This design was run with a modified .lib file in place of the original IHP SG13G2 PDK's. Gate delays, capacitances and power were changed (see the excerpt below), so these are not the results of the original IHP SG13G2. The PDK's .lef, .gds and wire RC files are unchanged.

<file path="src/rtl/stopwatch_pkg.sv">
// Shared types and constants for the stopwatch control sequencer.
package stopwatch_pkg;

    localparam int DIGIT_W = 4;

    typedef enum logic [1:0] {
        ST_IDLE  = 2'b00,
        ST_RUN   = 2'b01,
        ST_PAUSE = 2'b10,
        ST_LAP   = 2'b11
    } state_t;

    // The prescaler advances only while the stopwatch is timing.
    function automatic logic is_counting(input state_t st);
        return (st == ST_RUN) || (st == ST_LAP);
    endfunction

endpackage

</file>
<file path="src/rtl/btn_conditioner.sv">
// Raw pushbutton conditioning: two-flop synchronizer, level debouncer and a
// registered one-cycle press pulse on every accepted rising level.
module btn_conditioner #(
    parameter int DEB_CYCLES = 4
) (
    input  logic clk,
    input  logic clr,
    input  logic btn,
    output logic press
);

    localparam int CW = $clog2(DEB_CYCLES);

    logic          sync1_r;
    logic          sync2_r;
    logic          level_r;
    logic          level_d_r;
    logic          press_r;
    logic [CW-1:0] deb_cnt_r;

    // Synchronize, debounce and convert an accepted rising level into a pulse.
    always_ff @(posedge clk or posedge clr) begin
        if (clr) begin
            sync1_r   <= 1'b0;
            sync2_r   <= 1'b0;
            level_r   <= 1'b0;
            level_d_r <= 1'b0;
            press_r   <= 1'b0;
            deb_cnt_r <= '0;
        end else begin
            sync1_r <= btn;
            sync2_r <= sync1_r;
            // Count consecutive samples that disagree with the accepted level.
            if (sync2_r != level_r) begin
                if (deb_cnt_r == CW'(DEB_CYCLES - 1)) begin
                    level_r   <= sync2_r;
                    deb_cnt_r <= '0;
                end else begin
                    deb_cnt_r <= deb_cnt_r + CW'(1);
                end
            end else begin
                deb_cnt_r <= '0;
            end
            level_d_r <= level_r;
            press_r   <= level_r & ~level_d_r;
        end
    end

    assign press = press_r;

endmodule

</file>
<file path="src/rtl/stopwatch_ctrl.sv">
// Stopwatch control sequencer: button handling, run/pause/lap/reset FSM,
// count-tick prescaler, lap capture and live/lap display selection.
module stopwatch_ctrl
    import stopwatch_pkg::*;
#(
    parameter int TICK_DIV   = 6000,
    parameter int DEB_CYCLES = 4
) (
    input  logic               clk,
    input  logic               clr,
    input  logic               btn_start,
    input  logic               btn_lap,
    input  logic [DIGIT_W-1:0] cnt_ones,
    input  logic [DIGIT_W-1:0] cnt_tens,
    output logic               cnt_en,
    output logic               cnt_clr,
    output logic               running,
    output logic               disp_sel,
    output logic [DIGIT_W-1:0] disp_ones,
    output logic [DIGIT_W-1:0] disp_tens
);

    localparam int PW = $clog2(TICK_DIV);

    state_t             state_r;
    logic [PW-1:0]      p_r;
    logic [DIGIT_W-1:0] lap_ones_r;
    logic [DIGIT_W-1:0] lap_tens_r;
    logic               cnt_en_r;
    logic               cnt_clr_r;
    logic               running_r;
    logic               disp_sel_r;
    logic               start_press_s;
    logic               lap_press_s;
    logic               counting_s;
    logic               tick_due_s;

    btn_conditioner #(.DEB_CYCLES(DEB_CYCLES)) u_start_btn (
        .clk   (clk),
        .clr   (clr),
        .btn   (btn_start),
        .press (start_press_s)
    );

    btn_conditioner #(.DEB_CYCLES(DEB_CYCLES)) u_lap_btn (
        .clk   (clk),
        .clr   (clr),
        .btn   (btn_lap),
        .press (lap_press_s)
    );

    assign counting_s = is_counting(state_r);
    assign tick_due_s = counting_s && (p_r == PW'(TICK_DIV - 1));

    // Control FSM with prescaler, lap registers and registered status outputs.
    always_ff @(posedge clk or posedge clr) begin
        if (clr) begin
            state_r    <= ST_IDLE;
            p_r        <= '0;
            lap_ones_r <= '0;
            lap_tens_r <= '0;
            cnt_en_r   <= 1'b0;
            cnt_clr_r  <= 1'b1;
            running_r  <= 1'b0;
            disp_sel_r <= 1'b0;
        end else begin
            cnt_clr_r <= 1'b0;
            // Tick follows the current state, so a tick due while leaving for PAUSE still fires.
            cnt_en_r  <= tick_due_s;
            if (tick_due_s) begin
                p_r <= '0;
            end else if (counting_s) begin
                p_r <= p_r + PW'(1);
            end else begin
                p_r <= p_r;
            end
            // Start is tested first everywhere, so a simultaneous lap press is dropped.
            case (state_r)
                ST_IDLE: begin
                    if (start_press_s) begin
                        state_r   <= ST_RUN;
                        running_r <= 1'b1;
                    end
                end
                ST_RUN: begin
                    if (start_press_s) begin
                        state_r   <= ST_PAUSE;
                        running_r <= 1'b0;
                    end else if (lap_press_s) begin
                        state_r    <= ST_LAP;
                        disp_sel_r <= 1'b1;
                        lap_ones_r <= cnt_ones;
                        lap_tens_r <= cnt_tens;
                    end
                end
                ST_LAP: begin
                    if (start_press_s) begin
                        state_r    <= ST_PAUSE;
                        running_r  <= 1'b0;
                        disp_sel_r <= 1'b0;
                    end else if (lap_press_s) begin
                        state_r    <= ST_RUN;
                        disp_sel_r <= 1'b0;
                    end
                end
                ST_PAUSE: begin
                    if (start_press_s) begin
                        state_r   <= ST_RUN;
                        running_r <= 1'b1;
                    end else if (lap_press_s) begin
                        state_r    <= ST_IDLE;
                        p_r        <= '0;
                        lap_ones_r <= '0;
                        lap_tens_r <= '0;
                        cnt_clr_r  <= 1'b1;
                    end
                end
                default: begin
                    state_r    <= ST_IDLE;
                    running_r  <= 1'b0;
                    disp_sel_r <= 1'b0;
                end
            endcase
        end
    end

    assign cnt_en    = cnt_en_r;
    assign cnt_clr   = cnt_clr_r;
    assign running   = running_r;
    assign disp_sel  = disp_sel_r;
    assign disp_ones = disp_sel_r ? lap_ones_r : cnt_ones;
    assign disp_tens = disp_sel_r ? lap_tens_r : cnt_tens;

endmodule

</file>
<file path="config.mk">
export PLATFORM = ihp-sg13g2
export DESIGN_NAME = stopwatch_ctrl
export DESIGN_NICKNAME = d
export VERILOG_FILES = /design/src/rtl/stopwatch_pkg.sv /design/src/rtl/btn_conditioner.sv /design/src/rtl/stopwatch_ctrl.sv
export SDC_FILE = /design/constraint.sdc
export NUM_CORES = 1
export LEC_CHECK = 0
export ABC_AREA = 0
export BUFFER_PORTS_ARGS = -buffer_cell sg13g2_buf_4
export CORE_ASPECT_RATIO = 1.1
export CORE_MARGIN = 20
export CORE_UTILIZATION = 60
export CTS_BUF_LIST = sg13g2_buf_8
export DETAILED_ROUTE_END_ITERATION = 16
export LIB_FILES = /design/modified/sg13g2_stdcell_typ_1p20V_25C.lib
export PLACE_DENSITY = 0.85
export SETUP_SLACK_MARGIN = 0.2
export SLEW_MARGIN = 25
export SYNTH_ARGS = -nofsm -noshare
export SYNTH_HDL_FRONTEND = slang
export SYNTH_HIERARCHICAL = 1
export SYNTH_SLANG_ARGS = --single-unit
export TNS_END_PERCENT = 10
</file>
<file path="constraint.sdc">
create_clock -name clk -period 2.35 [get_ports clk]
set_input_delay 0.47 -clock clk [delete_from_list [all_inputs] [get_ports clk]]
set_output_delay 0.47 -clock clk [all_outputs]
set_load 0.02 [all_outputs]
</file>
<file path="ihp-sg13g2_excerpts/config.mk">
# From ihp-sg13g2/config.mk (excerpt)
# A value set with ?= is a default, which the design's own settings replace.
export DONT_USE_CELLS += \
sg13g2_lgcp_1 \
sg13g2_sighold \
sg13g2_slgcp_1 \
sg13g2_dfrbp_2
export MIN_ROUTING_LAYER    ?= Metal2
export MAX_ROUTING_LAYER    ?= Metal5
</file>
<file path="ihp-sg13g2_excerpts/tech.lef">
# From ihp-sg13g2/lef/sg13g2_tech.lef (excerpt)
LAYER Metal1
  TYPE ROUTING ;
  DIRECTION HORIZONTAL ;
  PITCH 0.42 ;
  WIDTH 0.16 ;
END Metal1
LAYER Metal2
  TYPE ROUTING ;
  DIRECTION VERTICAL ;
  PITCH 0.48 ;
  WIDTH 0.20 ;
END Metal2
LAYER Metal3
  TYPE ROUTING ;
  DIRECTION HORIZONTAL ;
  PITCH 0.42 ;
  WIDTH 0.20 ;
END Metal3
LAYER Metal4
  TYPE ROUTING ;
  DIRECTION VERTICAL ;
  PITCH 0.48 ;
  WIDTH 0.20 ;
END Metal4
LAYER Metal5
  TYPE ROUTING ;
  DIRECTION HORIZONTAL ;
  PITCH 0.42 ;
  WIDTH 0.20 ;
END Metal5
# From ihp-sg13g2/lef/sg13g2_stdcell.lef (excerpt)
SITE CoreSite
  CLASS CORE ;
  SIZE 0.48 BY 3.78 ;
END CoreSite
</file>
<file path="ihp-sg13g2_excerpts/setRC.tcl">
# From ihp-sg13g2/setRC.tcl (excerpt)
# Resistance in kohm and capacitance in pF, per um of wire. Final timing uses extracted values instead.
set_layer_rc -layer Metal2 -resistance 2.53519E-03 -capacitance 1.69121E-04
set_layer_rc -layer Metal3 -resistance 1.54329E-03 -capacitance 1.82832E-04
set_layer_rc -layer Metal4 -resistance 6.31424E-04 -capacitance 1.66454E-04
set_layer_rc -layer Metal5 -resistance 6.84051E-04 -capacitance 8.57431E-05
set_wire_rc -signal -resistance 2.07259E-03 -capacitance 1.73072E-04
set_wire_rc -clock -resistance 2.48603E-03 -capacitance 1.44812E-04
</file>
<file path="ihp-sg13g2_excerpts/modified/cells.lib">
/* modified .lib (not the original values) */
/* An excerpt, not the whole library; the values are the modified ones that the flow read. Cells:
   for some kinds of gate, the type with the most instances after synthesis of the first run. It
   also covers part of the worst setup path after layout of the first run. Delay tables are given
   for some arcs of that path, cut to the rows and columns near its slews and loads. Of an arc's
   conditions, only those that set its delay on the path are kept. Further tables are examples, with
   their first few index points only. Everything else is left out. */
/* /design/modified/sg13g2_stdcell_typ_1p20V_25C.lib (modified) */
library (sg13g2_stdcell_typ_1p20V_25C) {
  delay_model : table_lookup;
  capacitive_load_unit (1,pf);
  leakage_power_unit : "1pW";
  time_unit : "1ns";
  voltage_unit : "1V";
  nom_voltage : 1.2;
  power_lut_template (POWER_7x7ds1) {
    variable_1 : input_transition_time;
    variable_2 : total_output_net_capacitance;
  }
  lu_table_template (TIMING_DELAY_7x7ds1) {
    variable_1 : input_net_transition;
    variable_2 : total_output_net_capacitance;
  }
  power_lut_template (passive_POWER_7x1ds1) {
    variable_1 : input_transition_time;
  }
  cell (sg13g2_a22oi_1) {
    area : 10.8486;
    cell_leakage_power : 268.009;
    pin (Y) {
      direction : "output";
      function : "!((A1*A2)+(B1*B2))";
      timing () {
        related_pin : "A1";
        timing_sense : negative_unate;
        timing_type : combinational;
        cell_rise (TIMING_DELAY_7x7ds1) {
          index_1 ("0.0186, 0.0966, 0.174");
          index_2 ("0.001, 0.0234, 0.039");
          values ( \
            "0.0632681, 0.217093, 0.322617", \
            "0.0959728, 0.256062, 0.362021", \
            "0.115421, 0.288497, 0.395405" \
          );
        }
      }
    }
    pin (A1) {
      direction : "input";
      capacitance : 0.00291739;
    }
    pin (A2) {
      direction : "input";
      capacitance : 0.00290995;
    }
    pin (B1) {
      direction : "input";
      capacitance : 0.0028556;
    }
    pin (B2) {
      direction : "input";
      capacitance : 0.00283447;
    }
  }
  cell (sg13g2_and4_1) {
    area : 14.5152;
    cell_leakage_power : 235.459;
    pin (X) {
      direction : "output";
      function : "(A*B*C*D)";
      timing () {
        related_pin : "A";
        timing_sense : positive_unate;
        timing_type : combinational;
        cell_rise (TIMING_DELAY_7x7ds1) {
          index_1 ("0.0186, 0.0966");
          index_2 ("0.001, 0.0234");
          values ( \
            "0.0876129, 0.15142", \
            "0.110772, 0.175108" \
          );
        }
      }
    }
    pin (A) {
      direction : "input";
      capacitance : 0.00177733;
    }
    pin (B) {
      direction : "input";
      capacitance : 0.00187184;
    }
    pin (C) {
      direction : "input";
      capacitance : 0.00186839;
    }
    pin (D) {
      direction : "input";
      capacitance : 0.00187436;
    }
  }
  cell (sg13g2_buf_1) {
    area : 7.2576;
    cell_leakage_power : 152.237;
    pin (X) {
      direction : "output";
      function : "A";
      timing () {
        related_pin : "A";
        timing_sense : positive_unate;
        timing_type : combinational;
        cell_rise (TIMING_DELAY_7x7ds1) {
          index_1 ("0.0966, 0.174, 0.3294");
          index_2 ("0.0234, 0.039");
          values ( \
            "0.147736, 0.190946", \
            "0.169071, 0.2122", \
            "0.200677, 0.243724" \
          );
        }
      }
    }
    pin (A) {
      direction : "input";
      capacitance : 0.00174281;
    }
  }
  cell (sg13g2_buf_4) {
    area : 14.5152;
    pin (X) {
      direction : "output";
      function : "A";
      timing () {
        related_pin : "A";
        timing_sense : positive_unate;
        timing_type : combinational;
        cell_fall (TIMING_DELAY_7x7ds1) {
          index_1 ("0.0186, 0.0966");
          index_2 ("0.001, 0.0936, 0.156");
          values ( \
            "0.0618202, 0.12538, 0.160438", \
            "0.0988466, 0.163404, 0.198619" \
          );
        }
      }
    }
    pin (A) {
      direction : "input";
      capacitance : 0.00285066;
    }
  }
  cell (sg13g2_dfrbpq_1) {
    area : 48.9888;
    cell_leakage_power : 1174.19;
    pin (Q) {
      direction : "output";
      function : "IQ";
      timing () {
        related_pin : "CLK";
        timing_sense : non_unate;
        timing_type : rising_edge;
        cell_rise (TIMING_DELAY_7x7ds1) {
          index_1 ("0.0186, 0.0966, 0.174");
          index_2 ("0.001, 0.0234, 0.039");
          values ( \
            "0.165691, 0.234849, 0.280764", \
            "0.205516, 0.275284, 0.321322", \
            "0.232725, 0.302365, 0.348391" \
          );
        }
      }
    }
    pin (CLK) {
      direction : "input";
      capacitance : 0.00199417;
      internal_power () {
        rise_power (passive_POWER_7x1ds1) {
          index_1 ("0.0186, 0.0966");
          values ( \
            "0.0128143, 0.0123662" \
          );
        }
      }
    }
    pin (D) {
      direction : "input";
      capacitance : 0.00102213;
    }
    pin (RESET_B) {
      direction : "input";
      capacitance : 0.0036624;
    }
    ff (IQ,IQN) {
      clear : "RESET_B'";
      clocked_on : "CLK";
      next_state : "D";
    }
  }
  cell (sg13g2_inv_1) {
    area : 5.4432;
    cell_leakage_power : 71.1936;
    pin (Y) {
      direction : "output";
      function : "!(A)";
      timing () {
        related_pin : "A";
        timing_sense : negative_unate;
        timing_type : combinational;
        cell_rise (TIMING_DELAY_7x7ds1) {
          index_1 ("0.0186, 0.0966, 0.174");
          index_2 ("0.001, 0.0234");
          values ( \
            "0.0197421, 0.081501", \
            "0.0382401, 0.122284", \
            "0.0474809, 0.154589" \
          );
        }
      }
    }
    pin (A) {
      direction : "input";
      capacitance : 0.00243733;
    }
  }
  cell (sg13g2_mux2_1) {
    area : 18.144;
    cell_leakage_power : 588.75;
    pin (X) {
      direction : "output";
      function : "(!S*A0)+(S*A1)";
      timing () {
        related_pin : "S";
        timing_sense : negative_unate;
        timing_type : combinational;
        when : "(A0 * !A1)";
        cell_fall (TIMING_DELAY_7x7ds1) {
          index_1 ("0.0966, 0.174");
          index_2 ("0.001, 0.0234");
          values ( \
            "0.166832, 0.230857", \
            "0.187468, 0.251378" \
          );
        }
      }
      internal_power () {
        related_pin : "S";
        rise_power (POWER_7x7ds1) {
          index_1 ("0.0186, 0.0966");
          index_2 ("0.001, 0.0234, 0.039");
          values ( \
            "0.0122536, 0.0127674, 0.0128046", \
            "0.0121303, 0.0126181, 0.0126969" \
          );
        }
      }
    }
    pin (A0) {
      direction : "input";
      capacitance : 0.0030308;
    }
    pin (A1) {
      direction : "input";
      capacitance : 0.00314422;
    }
    pin (S) {
      direction : "input";
      capacitance : 0.00550484;
    }
  }
  cell (sg13g2_nand2_1) {
    area : 7.2576;
    cell_leakage_power : 110.494;
    pin (Y) {
      direction : "output";
      function : "!(A*B)";
      timing () {
        related_pin : "A";
        timing_sense : negative_unate;
        timing_type : combinational;
        cell_rise (TIMING_DELAY_7x7ds1) {
          index_1 ("0.0186, 0.0966, 0.174");
          index_2 ("0.001, 0.0234");
          values ( \
            "0.0229452, 0.0877289", \
            "0.0441427, 0.130808", \
            "0.0547211, 0.164941" \
          );
        }
      }
    }
    pin (A) {
      direction : "input";
      capacitance : 0.00225103;
    }
    pin (B) {
      direction : "input";
      capacitance : 0.00232293;
    }
  }
  cell (sg13g2_nor2_1) {
    area : 7.2576;
    cell_leakage_power : 145.945;
    pin (Y) {
      direction : "output";
      function : "!(A+B)";
      timing () {
        related_pin : "A";
        timing_sense : negative_unate;
        timing_type : combinational;
        cell_rise (TIMING_DELAY_7x7ds1) {
          index_1 ("0.0186, 0.0966, 0.174");
          index_2 ("0.001, 0.0234, 0.039");
          values ( \
            "0.0398505, 0.164271, 0.249561", \
            "0.0623301, 0.193838, 0.279415", \
            "0.0745446, 0.219636, 0.306305" \
          );
        }
      }
    }
    pin (A) {
      direction : "input";
      capacitance : 0.0022197;
    }
    pin (B) {
      direction : "input";
      capacitance : 0.00213091;
    }
  }
  cell (sg13g2_o21ai_1) {
    area : 9.072;
    cell_leakage_power : 234.284;
    pin (Y) {
      direction : "output";
      function : "!((A1+A2)*B1)";
      timing () {
        related_pin : "A1";
        timing_sense : negative_unate;
        timing_type : combinational;
        cell_rise (TIMING_DELAY_7x7ds1) {
          index_1 ("0.0186, 0.0966, 0.174");
          index_2 ("0.001, 0.0234");
          values ( \
            "0.0681783, 0.2281", \
            "0.0972553, 0.261153", \
            "0.116162, 0.28944" \
          );
        }
      }
    }
    pin (A1) {
      direction : "input";
      capacitance : 0.00279839;
    }
    pin (A2) {
      direction : "input";
      capacitance : 0.0027727;
    }
    pin (B1) {
      direction : "input";
      capacitance : 0.00266399;
    }
  }
  cell (sg13g2_or4_1) {
    area : 14.5152;
    cell_leakage_power : 189.887;
    pin (X) {
      direction : "output";
      function : "(A+B+C+D)";
      timing () {
        related_pin : "A";
        timing_sense : positive_unate;
        timing_type : combinational;
        cell_rise (TIMING_DELAY_7x7ds1) {
          index_1 ("0.0186, 0.0966, 0.174");
          index_2 ("0.001, 0.0234, 0.039");
          values ( \
            "0.0628215, 0.127588, 0.16868", \
            "0.102886, 0.16751, 0.208616", \
            "0.130571, 0.196343, 0.2373" \
          );
        }
      }
    }
    pin (A) {
      direction : "input";
      capacitance : 0.00243258;
    }
    pin (B) {
      direction : "input";
      capacitance : 0.00234732;
    }
    pin (C) {
      direction : "input";
      capacitance : 0.00231653;
    }
    pin (D) {
      direction : "input";
      capacitance : 0.00223935;
    }
  }
  cell (sg13g2_xnor2_1) {
    area : 14.5152;
    cell_leakage_power : 257.092;
    pin (Y) {
      direction : "output";
      function : "!(A^B)";
      timing () {
        related_pin : "A";
        timing_sense : non_unate;
        timing_type : combinational;
        cell_rise (TIMING_DELAY_7x7ds1) {
          index_1 ("0.0186, 0.0966, 0.174");
          index_2 ("0.001, 0.0234");
          values ( \
            "0.0505884, 0.173366", \
            "0.0762022, 0.203282", \
            "0.0921139, 0.229121" \
          );
        }
      }
      internal_power () {
        related_pin : "B";
        rise_power (POWER_7x7ds1) {
          index_1 ("0.0186, 0.0966");
          index_2 ("0.001, 0.0234");
          values ( \
            "0.00978423, 0.00974357", \
            "0.00936949, 0.0095634" \
          );
        }
      }
    }
    pin (A) {
      direction : "input";
      capacitance : 0.00539692;
    }
    pin (B) {
      direction : "input";
      capacitance : 0.00488478;
    }
  }
}
</file>
(results with the modified .lib)
The excerpt's cells in the synthesized netlist of the first run
{"cell": "dfrbpq_1", "n": 41, "total_area_um2": 2008.5}
{"cell": "nor2_1", "n": 20, "total_area_um2": 145.2}
{"cell": "xnor2_1", "n": 13, "total_area_um2": 188.7}
{"cell": "o21ai_1", "n": 13, "total_area_um2": 117.9}
{"cell": "nand2_1", "n": 13, "total_area_um2": 94.3}
{"cell": "inv_1", "n": 11, "total_area_um2": 59.9}
{"cell": "mux2_1", "n": 10, "total_area_um2": 181.4}
{"cell": "a22oi_1", "n": 9, "total_area_um2": 97.6}
{"cell": "buf_1", "n": 3, "total_area_um2": 21.8}
{"cell": "and4_1", "n": 1, "total_area_um2": 14.5}
{"cell": "buf_4", "n": 1, "total_area_um2": 14.5}
{"cell": "or4_1", "n": 1, "total_area_um2": 14.5}
{"cell": "types not in the excerpt (15)", "n": 34, "total_area_um2": 391.9}
{"cell": "total", "n": 170, "total_area_um2": 3350.9}

Slew, load and delay along the final worst setup path of the first run
With extracted wires. A load is pins plus wire; the timer also models wire resistance, so a delay can differ from the table's value at that load.
{"block": "layout_path_start", "path_type": "reg-to-output", "launch_clock_arrival_ns": 0.1522}
{"cell": "dfrbpq_1", "arc": "CLK -> Q", "edge_in_out": "rise -> rise", "wire_delay_in_ns": 0.0000, "input_transition_ns": 0.0242, "load_pF": 0.0331, "arc_delay_ns": 0.2660}
{"cell": "buf_1", "arc": "A -> X", "edge_in_out": "rise -> rise", "wire_delay_in_ns": 0.0004, "input_transition_ns": 0.1480, "load_pF": 0.0378, "arc_delay_ns": 0.2015}
{"cell": "mux2_1", "arc": "S -> X", "edge_in_out": "rise -> fall", "wire_delay_in_ns": 0.0004, "input_transition_ns": 0.1580, "load_pF": 0.0049, "arc_delay_ns": 0.1943}
{"cell": "buf_4", "arc": "A -> X", "edge_in_out": "fall -> fall", "wire_delay_in_ns": 0.0000, "input_transition_ns": 0.0392, "load_pF": 0.0253, "arc_delay_ns": 0.0882}
{"block": "layout_path_end", "t_arrival_ns": 0.9033, "required_time_ns": 1.8800, "slack_ns": 0.9767}

(results with the modified .lib)
==> results.sh, run 1 <==
export IMPL_drv_fanout=0
export IMPL_synth_area_top_cells="dfrbpq_1 (60%), xnor2_1 (5.6%), mux2_1 (5.4%)"
export IMPL_cts_buffers_inserted=9
export IMPL_dieHeight_um=118.4
export IMPL_nWellTaps=0
export IMPL_syn_area_per_cell_sq_um=19.71
export IMPL_fin_nets=218
export IMPL_path_cells="buf_1 > mux2_1 > buf_4"
export IMPL_cp_arrival_ps=900
export IMPL_dp_slack_ps=1121
export IMPL_gp_congestion=0.4999
export IMPL_clock_skew_ps=4.585
export IMPL_max_stage_delay_ps=270
export IMPL_nFillCells=230
export IMPL_syn_inst=170
export IMPL_dp_hpwl_um=3984
export IMPL_design_area_sq_um=3923
export IMPL_grt_pass1_wl_um=8625
export IMPL_synth_seq_cells=41
export IMPL_drive_above_1_share_pct=17.54
export IMPL_synth_distinct_cells=27
export IMPL_io_pins=24
export IMPL_yosysSeqAreaShare_pct=59.94
export IMPL_yosysMostFrequentCell="dfrbpq_1"
export IMPL_seq_area_sq_um=2009
export IMPL_worstSetupPathType="reg2out"
export IMPL_die_w_um=111.3
export IMPL_path_max_fanout=6
export IMPL_power_density_nw_per_um2=741.4
export IMPL_cts_num_sinks=41
export IMPL_timing_fmax_mhz=728.2
export IMPL_period_share_pct=58.44
export IMPL_irDropWorstVdd_v=0.005456
export IMPL_diodes=0
export IMPL_yosys_most_used_dff="dfrbpq_1"
export IMPL_multi_input_area_sq_um=1205
export IMPL_cts_root_buffer="buf_8"
export IMPL_hold_path_class="reg2reg"
export IMPL_finalSetupTns_ps=0
export IMPL_grt_start_max_net_pins=9
export IMPL_fin_ws_ps=976.7
export IMPL_h_tree_depth=3
export IMPL_gr_total_overflow=0
export IMPL_crit_buf_inv=2
export IMPL_syn2layout_area_growth_pct=17.05
export IMPL_antenna_found_initial=0
export IMPL_utilization_pct=73.04
export IMPL_route_detailed_drc=0
export IMPL_whs_ps=206.0
export IMPL_initialDrtViolationCount=69
export IMPL_cts_path_max_buffers=2
export IMPL_cp_top_family="buffers and inverters"
export IMPL_via_per_inst=6.336
export IMPL_cts_hold_buf=0
export IMPL_required_ps=1880
export IMPL_clock_latency_ps=160
export IMPL_clkTransAtPathRegs_ps=20
export IMPL_max_cap_violations=0
export IMPL_syn_nets=182
export IMPL_wl_um=5260
export IMPL_cts_setup_buffers=0
export IMPL_ant_nets=0
export IMPL_rows=20
export IMPL_cts_tree="built"
export IMPL_dp_cells=195
export IMPL_yosys_area_top_type="dfrbpq_1"
export IMPL_ys_warn_count=5
export IMPL_drv_slew=0
export IMPL_vias=1337
export IMPL_core_sq_um=5371
export IMPL_worstSetupStartpointType="flop"
export IMPL_final_instance_count_excl_fill=211
export IMPL_rsz0062_at_grt="no"
export IMPL_synth_top_area_share_pct=59.94
export IMPL_wl_per_cell_um=24.93
export IMPL_tightest_slew_ps=367.8
export IMPL_power_leakage_nw=174.9
export IMPL_status="finished clean"
export IMPL_portBuffers=23
export IMPL_fin_crit_ps=1373
export IMPL_drtPass1Iterations=4
export IMPL_dieArea_sq_um=13170
export IMPL_placed_area_sq_um=3672
export IMPL_gr_usage_all_layers_pct=6.039
export IMPL_slew_headroom_pct=85.33
export IMPL_synthTopCellsByCount="dfrbpq_1 (41), nor2_1 (20), nand2_1 (13), o21ai_1 (13), xnor2_1 (13)"
export IMPL_p_total_mw=2.908
export IMPL_syn_area_sq_um=3351
export IMPL_hold_viol_final=0
export IMPL_cts_resized=0
export IMPL_initial_core_util_pct=62.40
export IMPL_setup_viol=0
export IMPL_crit_path_end_kind="output port"
export IMPL_crit_slowest_cell="dfrbpq_1"
export IMPL_grt_pass1_vias=1348
[power by group]
| group | internal, mW | switching (mW) |
|---|---|---|
| clock | 0.464 | 0.147 |
| sequential | 1.47 | 0.129 |
| combinational | 0.428 | 0.273 |
[kinds of logic after synthesis]
group	Yosys count	share of synthesized area, %
and+or+nand+nor	59	15.59
muxes	10	5.415
DFF	41	59.94
AOI/OAI and AO/OA	24	7.137
buffers and inverters	18	4.115
xor gates and xnor gates	18	7.797
[layer usage]
| layer | GRT usage, % | wire length [um] | share of wire, % | vias up |
|---|---|---|---|---|
| Metal1 | - | - | - | 688 |
| Metal2 | 16.68 | 3022 | 57 | 607 |
| Metal3 | 8.482 | 2100 | 40 | 40 |
| Metal4 | 0.1107 | 130 | 2.5 | 2 |
| Metal5 | 0 | 8 | 0.15 | - |
[flip-flops by register name, summed over array words and instances (netlist names), 2 cells and up]
name / flops
u_start_btn/deb_cnt_r: 2
state_r: 2
p_r: 13
lap_tens_r: 4
u_lap_btn/deb_cnt_r: 2
lap_ones_r: 4
[final cells by class]
cell class,count,share of cell area (%)
clock buffers,9,5.412
clock inverters,7,0.9713
inverters,11,1.526
multi-input cells,111,30.71
flip-flops and latches,41,51.20
repair buffers,32,10.18
[cells in the final DEF (no fill, tap or decap), types with 2 or more instances in the layout]
cell type | netlist | layout
nor2b_1 | 3 | 3
nand2_2 | 2 | 2
nand2_1 | 13 | 13
nand3_1 | 4 | 4
o21ai_1 | 13 | 13
nor2_1 | 20 | 20
nor4_1 | 4 | 4
a22oi_1 | 9 | 9
buf_4 | 1 | 23
nand4_1 | 3 | 3
xnor2_1 | 13 | 13
mux2_1 | 10 | 10
dfrbpq_1 | 41 | 41
buf_8 | 1 | 9
buf_1 | 3 | 9
xor2_1 | 5 | 5
nor3_1 | 4 | 4
inv_1 | 11 | 18
[worst register-to-register path, stage by stage (launching register included)]
cell and delay, ps:
dfrbpq_1 240, nand4_1 290, buf_1 170, nor4_1 210, xnor2_1 140, nor2_1 50
[worst paths after layout]
path / from / end / slack, ps / cells after the start
hold / removal: u_lap_btn/sync1_r / u_lap_btn/sync2_r / 210 / 0
min in group asynchronous: clr / lap_ones_r[2] / 610 / 2
max in group asynchronous: clr / lap_tens_r[2] / 1360 / 4
setup / recovery: disp_sel / disp_tens[0] / 980 / 3
setup reg to reg: p_r[0] / p_r[11] / 1130 / 5
hold reg to reg: u_lap_btn/sync1_r / u_lap_btn/sync2_r / 210 / 0
Power figures use the tool's default switching activity.
==> inputs of run 2 (changes only) <==
CORE_UTILIZATION = 58   (was 60)
PLACE_DENSITY = 0.82   (was 0.85)
clock period = 1.3 ns   (was 2.35 ns; I/O delays follow)
(results with the modified .lib)
==> results.sh, run 2 (synthesized netlist as in run 1, its figures left out) <==
export IMPL_drv_slew=0
export IMPL_ant_nets=0
export IMPL_irDropWorstVdd_v=0.01129
export IMPL_wl_metal2_um=3088
export IMPL_syn2layout_area_growth_pct=18.25
export IMPL_dieHeight_um=119.7
export IMPL_crit_path_end_kind="output port"
export IMPL_r2r_start="state_r[0]"
export IMPL_worstSetupPathType="reg2out"
export IMPL_required_ps=1040
export IMPL_gr_total_overflow=0
export IMPL_drive_above_1_share_pct=18.06
export IMPL_crit_buf_inv=2
export IMPL_cts_num_sinks=41
export IMPL_cts_root_buffer="buf_8"
export IMPL_cts_hold_buf=0
export IMPL_path_cells="buf_2 > mux2_1 > buf_4"
export IMPL_gr_usage_all_layers_pct=5.747
export IMPL_cts_buffers_inserted=9
export IMPL_initial_core_util_pct=61.57
export IMPL_fin_crit_ps=1072
export IMPL_slew_headroom_pct=84.09
export IMPL_grt_start_max_net_pins=9
export IMPL_timing_fmax_mhz=933.0
export IMPL_antenna_found_initial=0
export IMPL_clkTransAtPathRegs_ps=30
export IMPL_dp_slack_ps=206.9
export IMPL_dp_hpwl_um=4035
export IMPL_hold_path_startpoint="btn_start"
export IMPL_wl_metal3_um=2051
export IMPL_final_common_cell="dfrbpq_1"
export IMPL_wl_per_cell_um=24.41
export IMPL_clock_skew_ps=1.813
export IMPL_cp_arrival_ps=810
export IMPL_rows=20
export IMPL_setup_viol=0
export IMPL_max_cap_violations=0
export IMPL_wl_metal4_um=131
export IMPL_hold_viol_final=0
export IMPL_path_max_fanout=8
export IMPL_power_density_nw_per_um2=1330
export IMPL_crit_slowest_cell="dfrbpq_2"
export IMPL_portBuffers=23
export IMPL_cp_top_family="flip-flops"
export IMPL_vias=1318
export IMPL_top_regs="p_r: 13 flops, lap_ones_r: 4 flops, lap_tens_r: 4 flops"
export IMPL_drv_fanout=0
export IMPL_status="finished clean"
export IMPL_worstSetupStartpoint="disp_sel"
export IMPL_initialDrtViolationCount=63
export IMPL_finalSetupTns_ps=0
export IMPL_power_leakage_nw=181.6
export IMPL_regMostFlops="p_r"
export IMPL_largest_register_ff_count=13
export IMPL_rsz0062_at_grt="yes"
export IMPL_via_per_inst=6.102
export IMPL_h_tree_depth=3
export IMPL_clock_latency_ps=150
export IMPL_fin_ws_ps=228.2
export IMPL_wl_um=5272
export IMPL_dieArea_sq_um=13470
export IMPL_final_cell_mix="dfrbpq_1 (40), buf_4 (23), nor2_1 (20)"
export IMPL_tightest_slew_ps=398.9
export IMPL_route_detailed_drc=0
export IMPL_max_stage_delay_ps=270
export IMPL_core_sq_um=5443
export IMPL_nWellTaps=0
export IMPL_nFillCells=220
export IMPL_period_share_pct=82.45
export IMPL_diodes=0
export IMPL_grt_pass1_vias=1282
export IMPL_cts_tree="built"
export IMPL_grt_pass1_wl_um=8388
export IMPL_p_total_mw=5.270
export IMPL_cts_path_max_buffers=2
export IMPL_die_w_um=112.5
export IMPL_io_pins=24
export IMPL_fin_nets=223
export IMPL_worstSetupStartpointType="flop"
export IMPL_drtPass1Iterations=4
export IMPL_gp_congestion=0.4760
export IMPL_hold_path_class="in2reg"
run 2: cell count changes in the layout (fill, tap and decap cells not counted), sizes merged:
cell  delta
buf      +5
run 2: final timing paths:
kind	end	slack, ps	depth (start not counted)
max	disp_ones[0]	230	3
min	u_start_btn/sync1_r	190	1
max reg2reg	p_r[6]	250	6
min reg2reg	u_lap_btn/sync2_r	210	0
max in group asynchronous	p_r[9]	610	3
min in group asynchronous	u_start_btn/sync1_r	410	2
run 2: layout make-up:
type                    count  area, sq um  area share (%)
flip-flops and latches     41         2010           50.73
inverters                  11        59.88           1.511
clock inverters             7        38.10          0.9615
repair buffers             37        437.3           11.03
clock buffers               9        212.3           5.357
multi-input cells         111         1205           30.40
run 2: power by group:
part	internal (mW)	switching, mW
Combinational	0.795	0.490
Sequential	2.65	0.225
Clock	0.839	0.266
Total	4.29	0.981
run 2: routing by layer:
layer	global-route usage [%]	share of wire (%)	up-vias
Metal5	0	0	-
Metal4	0	2.5	0
Metal2	16.19	59	599
Metal3	7.897	39	19
Metal1	-	-	700
run 2: stage by stage:
stage	instance area (sq um)	hold WS (ps)	std cells	utilization [%]
6_report	3963	193.3	216	72.80
5_1_grt	3963	181.9	216	72.80
4_1_cts	3934	186.3	212	72.27
3_5_place_dp	3680	196.7	196	67.60
3_3_place_gp	3680	198.8	196	67.60
2_1_floorplan	3351	193.5	170	-
run 2: timing repair:
item | in CTS | in global routing
setup buffers | 0 | 4
endpoints found under the setup margin | 1 | 10
cloned | 0 | 0
resized for setup | 2 | 0
pin swaps | 0 | 1
endpoints found under the hold margin | 0 | 0
==> inputs of run 3 (changes only) <==
ABC_AREA = 1   (was 0)
CORE_UTILIZATION = 53   (was 58)
PLACE_DENSITY = 0.79   (was 0.82)
clock period = 0.93 ns   (was 1.3 ns; I/O delays follow)
(results with the modified .lib)
==> results.sh, run 3 <==
export IMPL_status="finished clean"
export IMPL_reg2reg_to="p_r[12]"
export IMPL_yosys_area_top_type="dfrbpq_1"
export IMPL_dieArea_sq_um=14270
export IMPL_via_per_inst=5.492
export IMPL_cts_path_max_buffers=2
export IMPL_reg2reg_depth=6
export IMPL_tightest_slew_ps=167.6
export IMPL_crit_path_end_kind="output port"
export IMPL_max_cap_violations=0
export IMPL_final_instance_count_excl_fill=246
export IMPL_cts_root_buffer="buf_8"
export IMPL_timing_fmax_mhz=1109
export IMPL_drv_fanout=0
export IMPL_hold_path_class="in2reg"
export IMPL_slew_headroom_pct=93.32
export IMPL_wl_metal4_um=37
export IMPL_grt_start_max_net_pins=9
export IMPL_worstSetupStartpointType="flop"
export IMPL_finalSetupTns_ps=0
export IMPL_syn2layout_area_growth_pct=26.33
export IMPL_portBuffers=23
export IMPL_r2r_slack_ps=60
export IMPL_drv_slew=0
export IMPL_drive_above_1_share_pct=37.40
export IMPL_grt_pass1_vias=1336
export IMPL_initialDrtViolationCount=39
export IMPL_wl_metal3_um=2020
export IMPL_fin_nets=253
export IMPL_gr_usage_all_layers_pct=5.027
export IMPL_diodes=0
export IMPL_synth_distinct_cells=22
export IMPL_wl_per_cell_um=20.74
export IMPL_gr_total_overflow=0
export IMPL_regMostFlops="p_r"
export IMPL_yosys_most_used_dff="dfrbpq_1"
export IMPL_dieHeight_um=123.3
export IMPL_setup_viol=0
export IMPL_cp_arrival_ps=720
export IMPL_largest_register_ff_count=13
export IMPL_initial_core_util_pct=55.87
export IMPL_worstSetupStartpoint="disp_sel"
export IMPL_final_cell_mix="dfrbpq_1 (33), inv_1 (28), buf_4 (22)"
export IMPL_syn_inst=197
export IMPL_grt_pass1_wl_um=7977
export IMPL_hold_viol_final=0
export IMPL_worstSetupPathType="reg2out"
export IMPL_h_tree_depth=3
export IMPL_final_common_cell="dfrbpq_1"
export IMPL_rsz0062_at_grt="yes"
export IMPL_cts_hold_buf=0
export IMPL_power_leakage_nw=204.6
export IMPL_required_ps=740
export IMPL_synth_seq_cells=41
export IMPL_clkTransAtPathRegs_ps=30
export IMPL_route_detailed_drc=0
export IMPL_power_density_nw_per_um2=1779
export IMPL_cts_tree="built"
export IMPL_top_regs="p_r: 13 flops, lap_ones_r: 4 flops, lap_tens_r: 4 flops"
export IMPL_fin_crit_ps=901.6
export IMPL_io_pins=24
export IMPL_nFillCells=281
export IMPL_clock_latency_ps=160
export IMPL_vias=1351
export IMPL_syn_area_sq_um=3342
export IMPL_irDropWorstVdd_v=0.02045
export IMPL_path_max_fanout=4
export IMPL_dp_hpwl_um=3633
export IMPL_synth_area_top_cells="dfrbpq_1 (60%), nand2_1 (7.8%), nor2_1 (5.6%)"
export IMPL_ant_nets=0
export IMPL_core_sq_um=5982
export IMPL_whs_ps=118.9
export IMPL_synth_top_area_share_pct=60.10
export IMPL_yosysSeqAreaShare_pct=60.10
export IMPL_syn_area_per_cell_sq_um=16.97
export IMPL_synthTopCellsByCount="dfrbpq_1 (41), nand2_1 (36), nor2_1 (26), inv_1 (24), o21ai_1 (19)"
export IMPL_dp_cells=226
export IMPL_cts_num_sinks=41
export IMPL_drtPass1Iterations=4
export IMPL_wl_metal2_um=3043
export IMPL_clock_skew_ps=3.550
export IMPL_die_w_um=115.7
export IMPL_ys_warn_count=5
export IMPL_antenna_found_initial=0
export IMPL_cts_buffers_inserted=9
export IMPL_wl_um=5101
export IMPL_gp_congestion=0.4961
export IMPL_crit_end="disp_tens[3]"
export IMPL_rows=21
export IMPL_yosysMostFrequentCell="dfrbpq_1"
export IMPL_r2r_start="state_r[0]"
export IMPL_nWellTaps=0
export IMPL_period_share_pct=96.95
export IMPL_syn_nets=209
## run 3: cell count changes after synthesis, sizes merged, moves of 3 or more
cell / delta
xor2: -4
nor2: +10
nand3: +4
nand4: -3
nand2: +25
o21ai: +6
xnor2: -8
mux2: -9
a22oi: -9
nor2b: +6
inv: +13
## run 3: metal layers
layer	track usage, %	vias up	part of all wire [%]
Metal5	0	-	0
Metal4	0	0	0.73
Metal3	7.069	8	40
Metal2	13.98	594	60
Metal1	-	749	-
## run 3: layout make-up
cell class	count	area, sq um	share of cell area (%)
clock inverter	7	38.10	0.9024
multi-input combinational	127	1234	29.22
timing repair buffer	38	564.3	13.36
sequential	41	2023	47.92
clock buffer	9	212.3	5.028
inverter	24	150.6	3.567
## run 3: timing repair
item / 4_1_cts / 5_1_grt
resized for setup: 7 / 49
pin swaps: 1 / 14
setup buffers: 2 / 2
setup endpoints to repair: 30 / 33
## run 3: worst max-delay path: stages (launching register included)
cell	delay, ps
dfrbpq_2	230
buf_2	110
nand2_1	60
o21ai_1	50
buf_4	120
## run 3: worst min-delay path by stage
stage,from,to,slack [ps],cells past startpoint
floorplan,u_lap_btn/sync1_r,u_lap_btn/sync2_r,190,0
global placement,u_lap_btn/sync1_r,u_lap_btn/sync2_r,200,0
detailed placement,u_start_btn/sync1_r,u_start_btn/sync2_r,200,0
CTS,btn_start,u_start_btn/sync1_r,110,1
global route,btn_start,u_start_btn/sync1_r,110,1
finish,btn_lap,u_lap_btn/sync1_r,120,1
## run 3: where the power goes
part           switching, mW  internal [mW]  total (mW)
clock                  0.381           1.17        1.55
combinational          0.686           1.34        2.03
sequential             0.244           3.68        3.93
## run 3: logic make-up after synthesis
logic type             share of synthesized area (%)
AO/OA/AOI/OAI                                  5.972
flip-flops                                     60.10
XOR/XNOR                                       2.606
buffers and inverters                          6.406
multiplexers                                  0.5429
AND/OR/NAND/NOR                                24.38
## run 3: stage by stage
stage / area, sq um / worst slack (ps) / utilization [%] / total power [mW]
global route: 4222 / -18.26 / 70.58 / 7.793
floorplan: 3355 / 148.1 / - / 4.950
finish: 4222 / 28.40 / 70.58 / 7.510
detailed placement: 3680 / 26.79 / 61.51 / 5.355
CTS: 3972 / 50.85 / 66.39 / 7.010
global placement: 3680 / 82.71 / 61.51 / 5.306
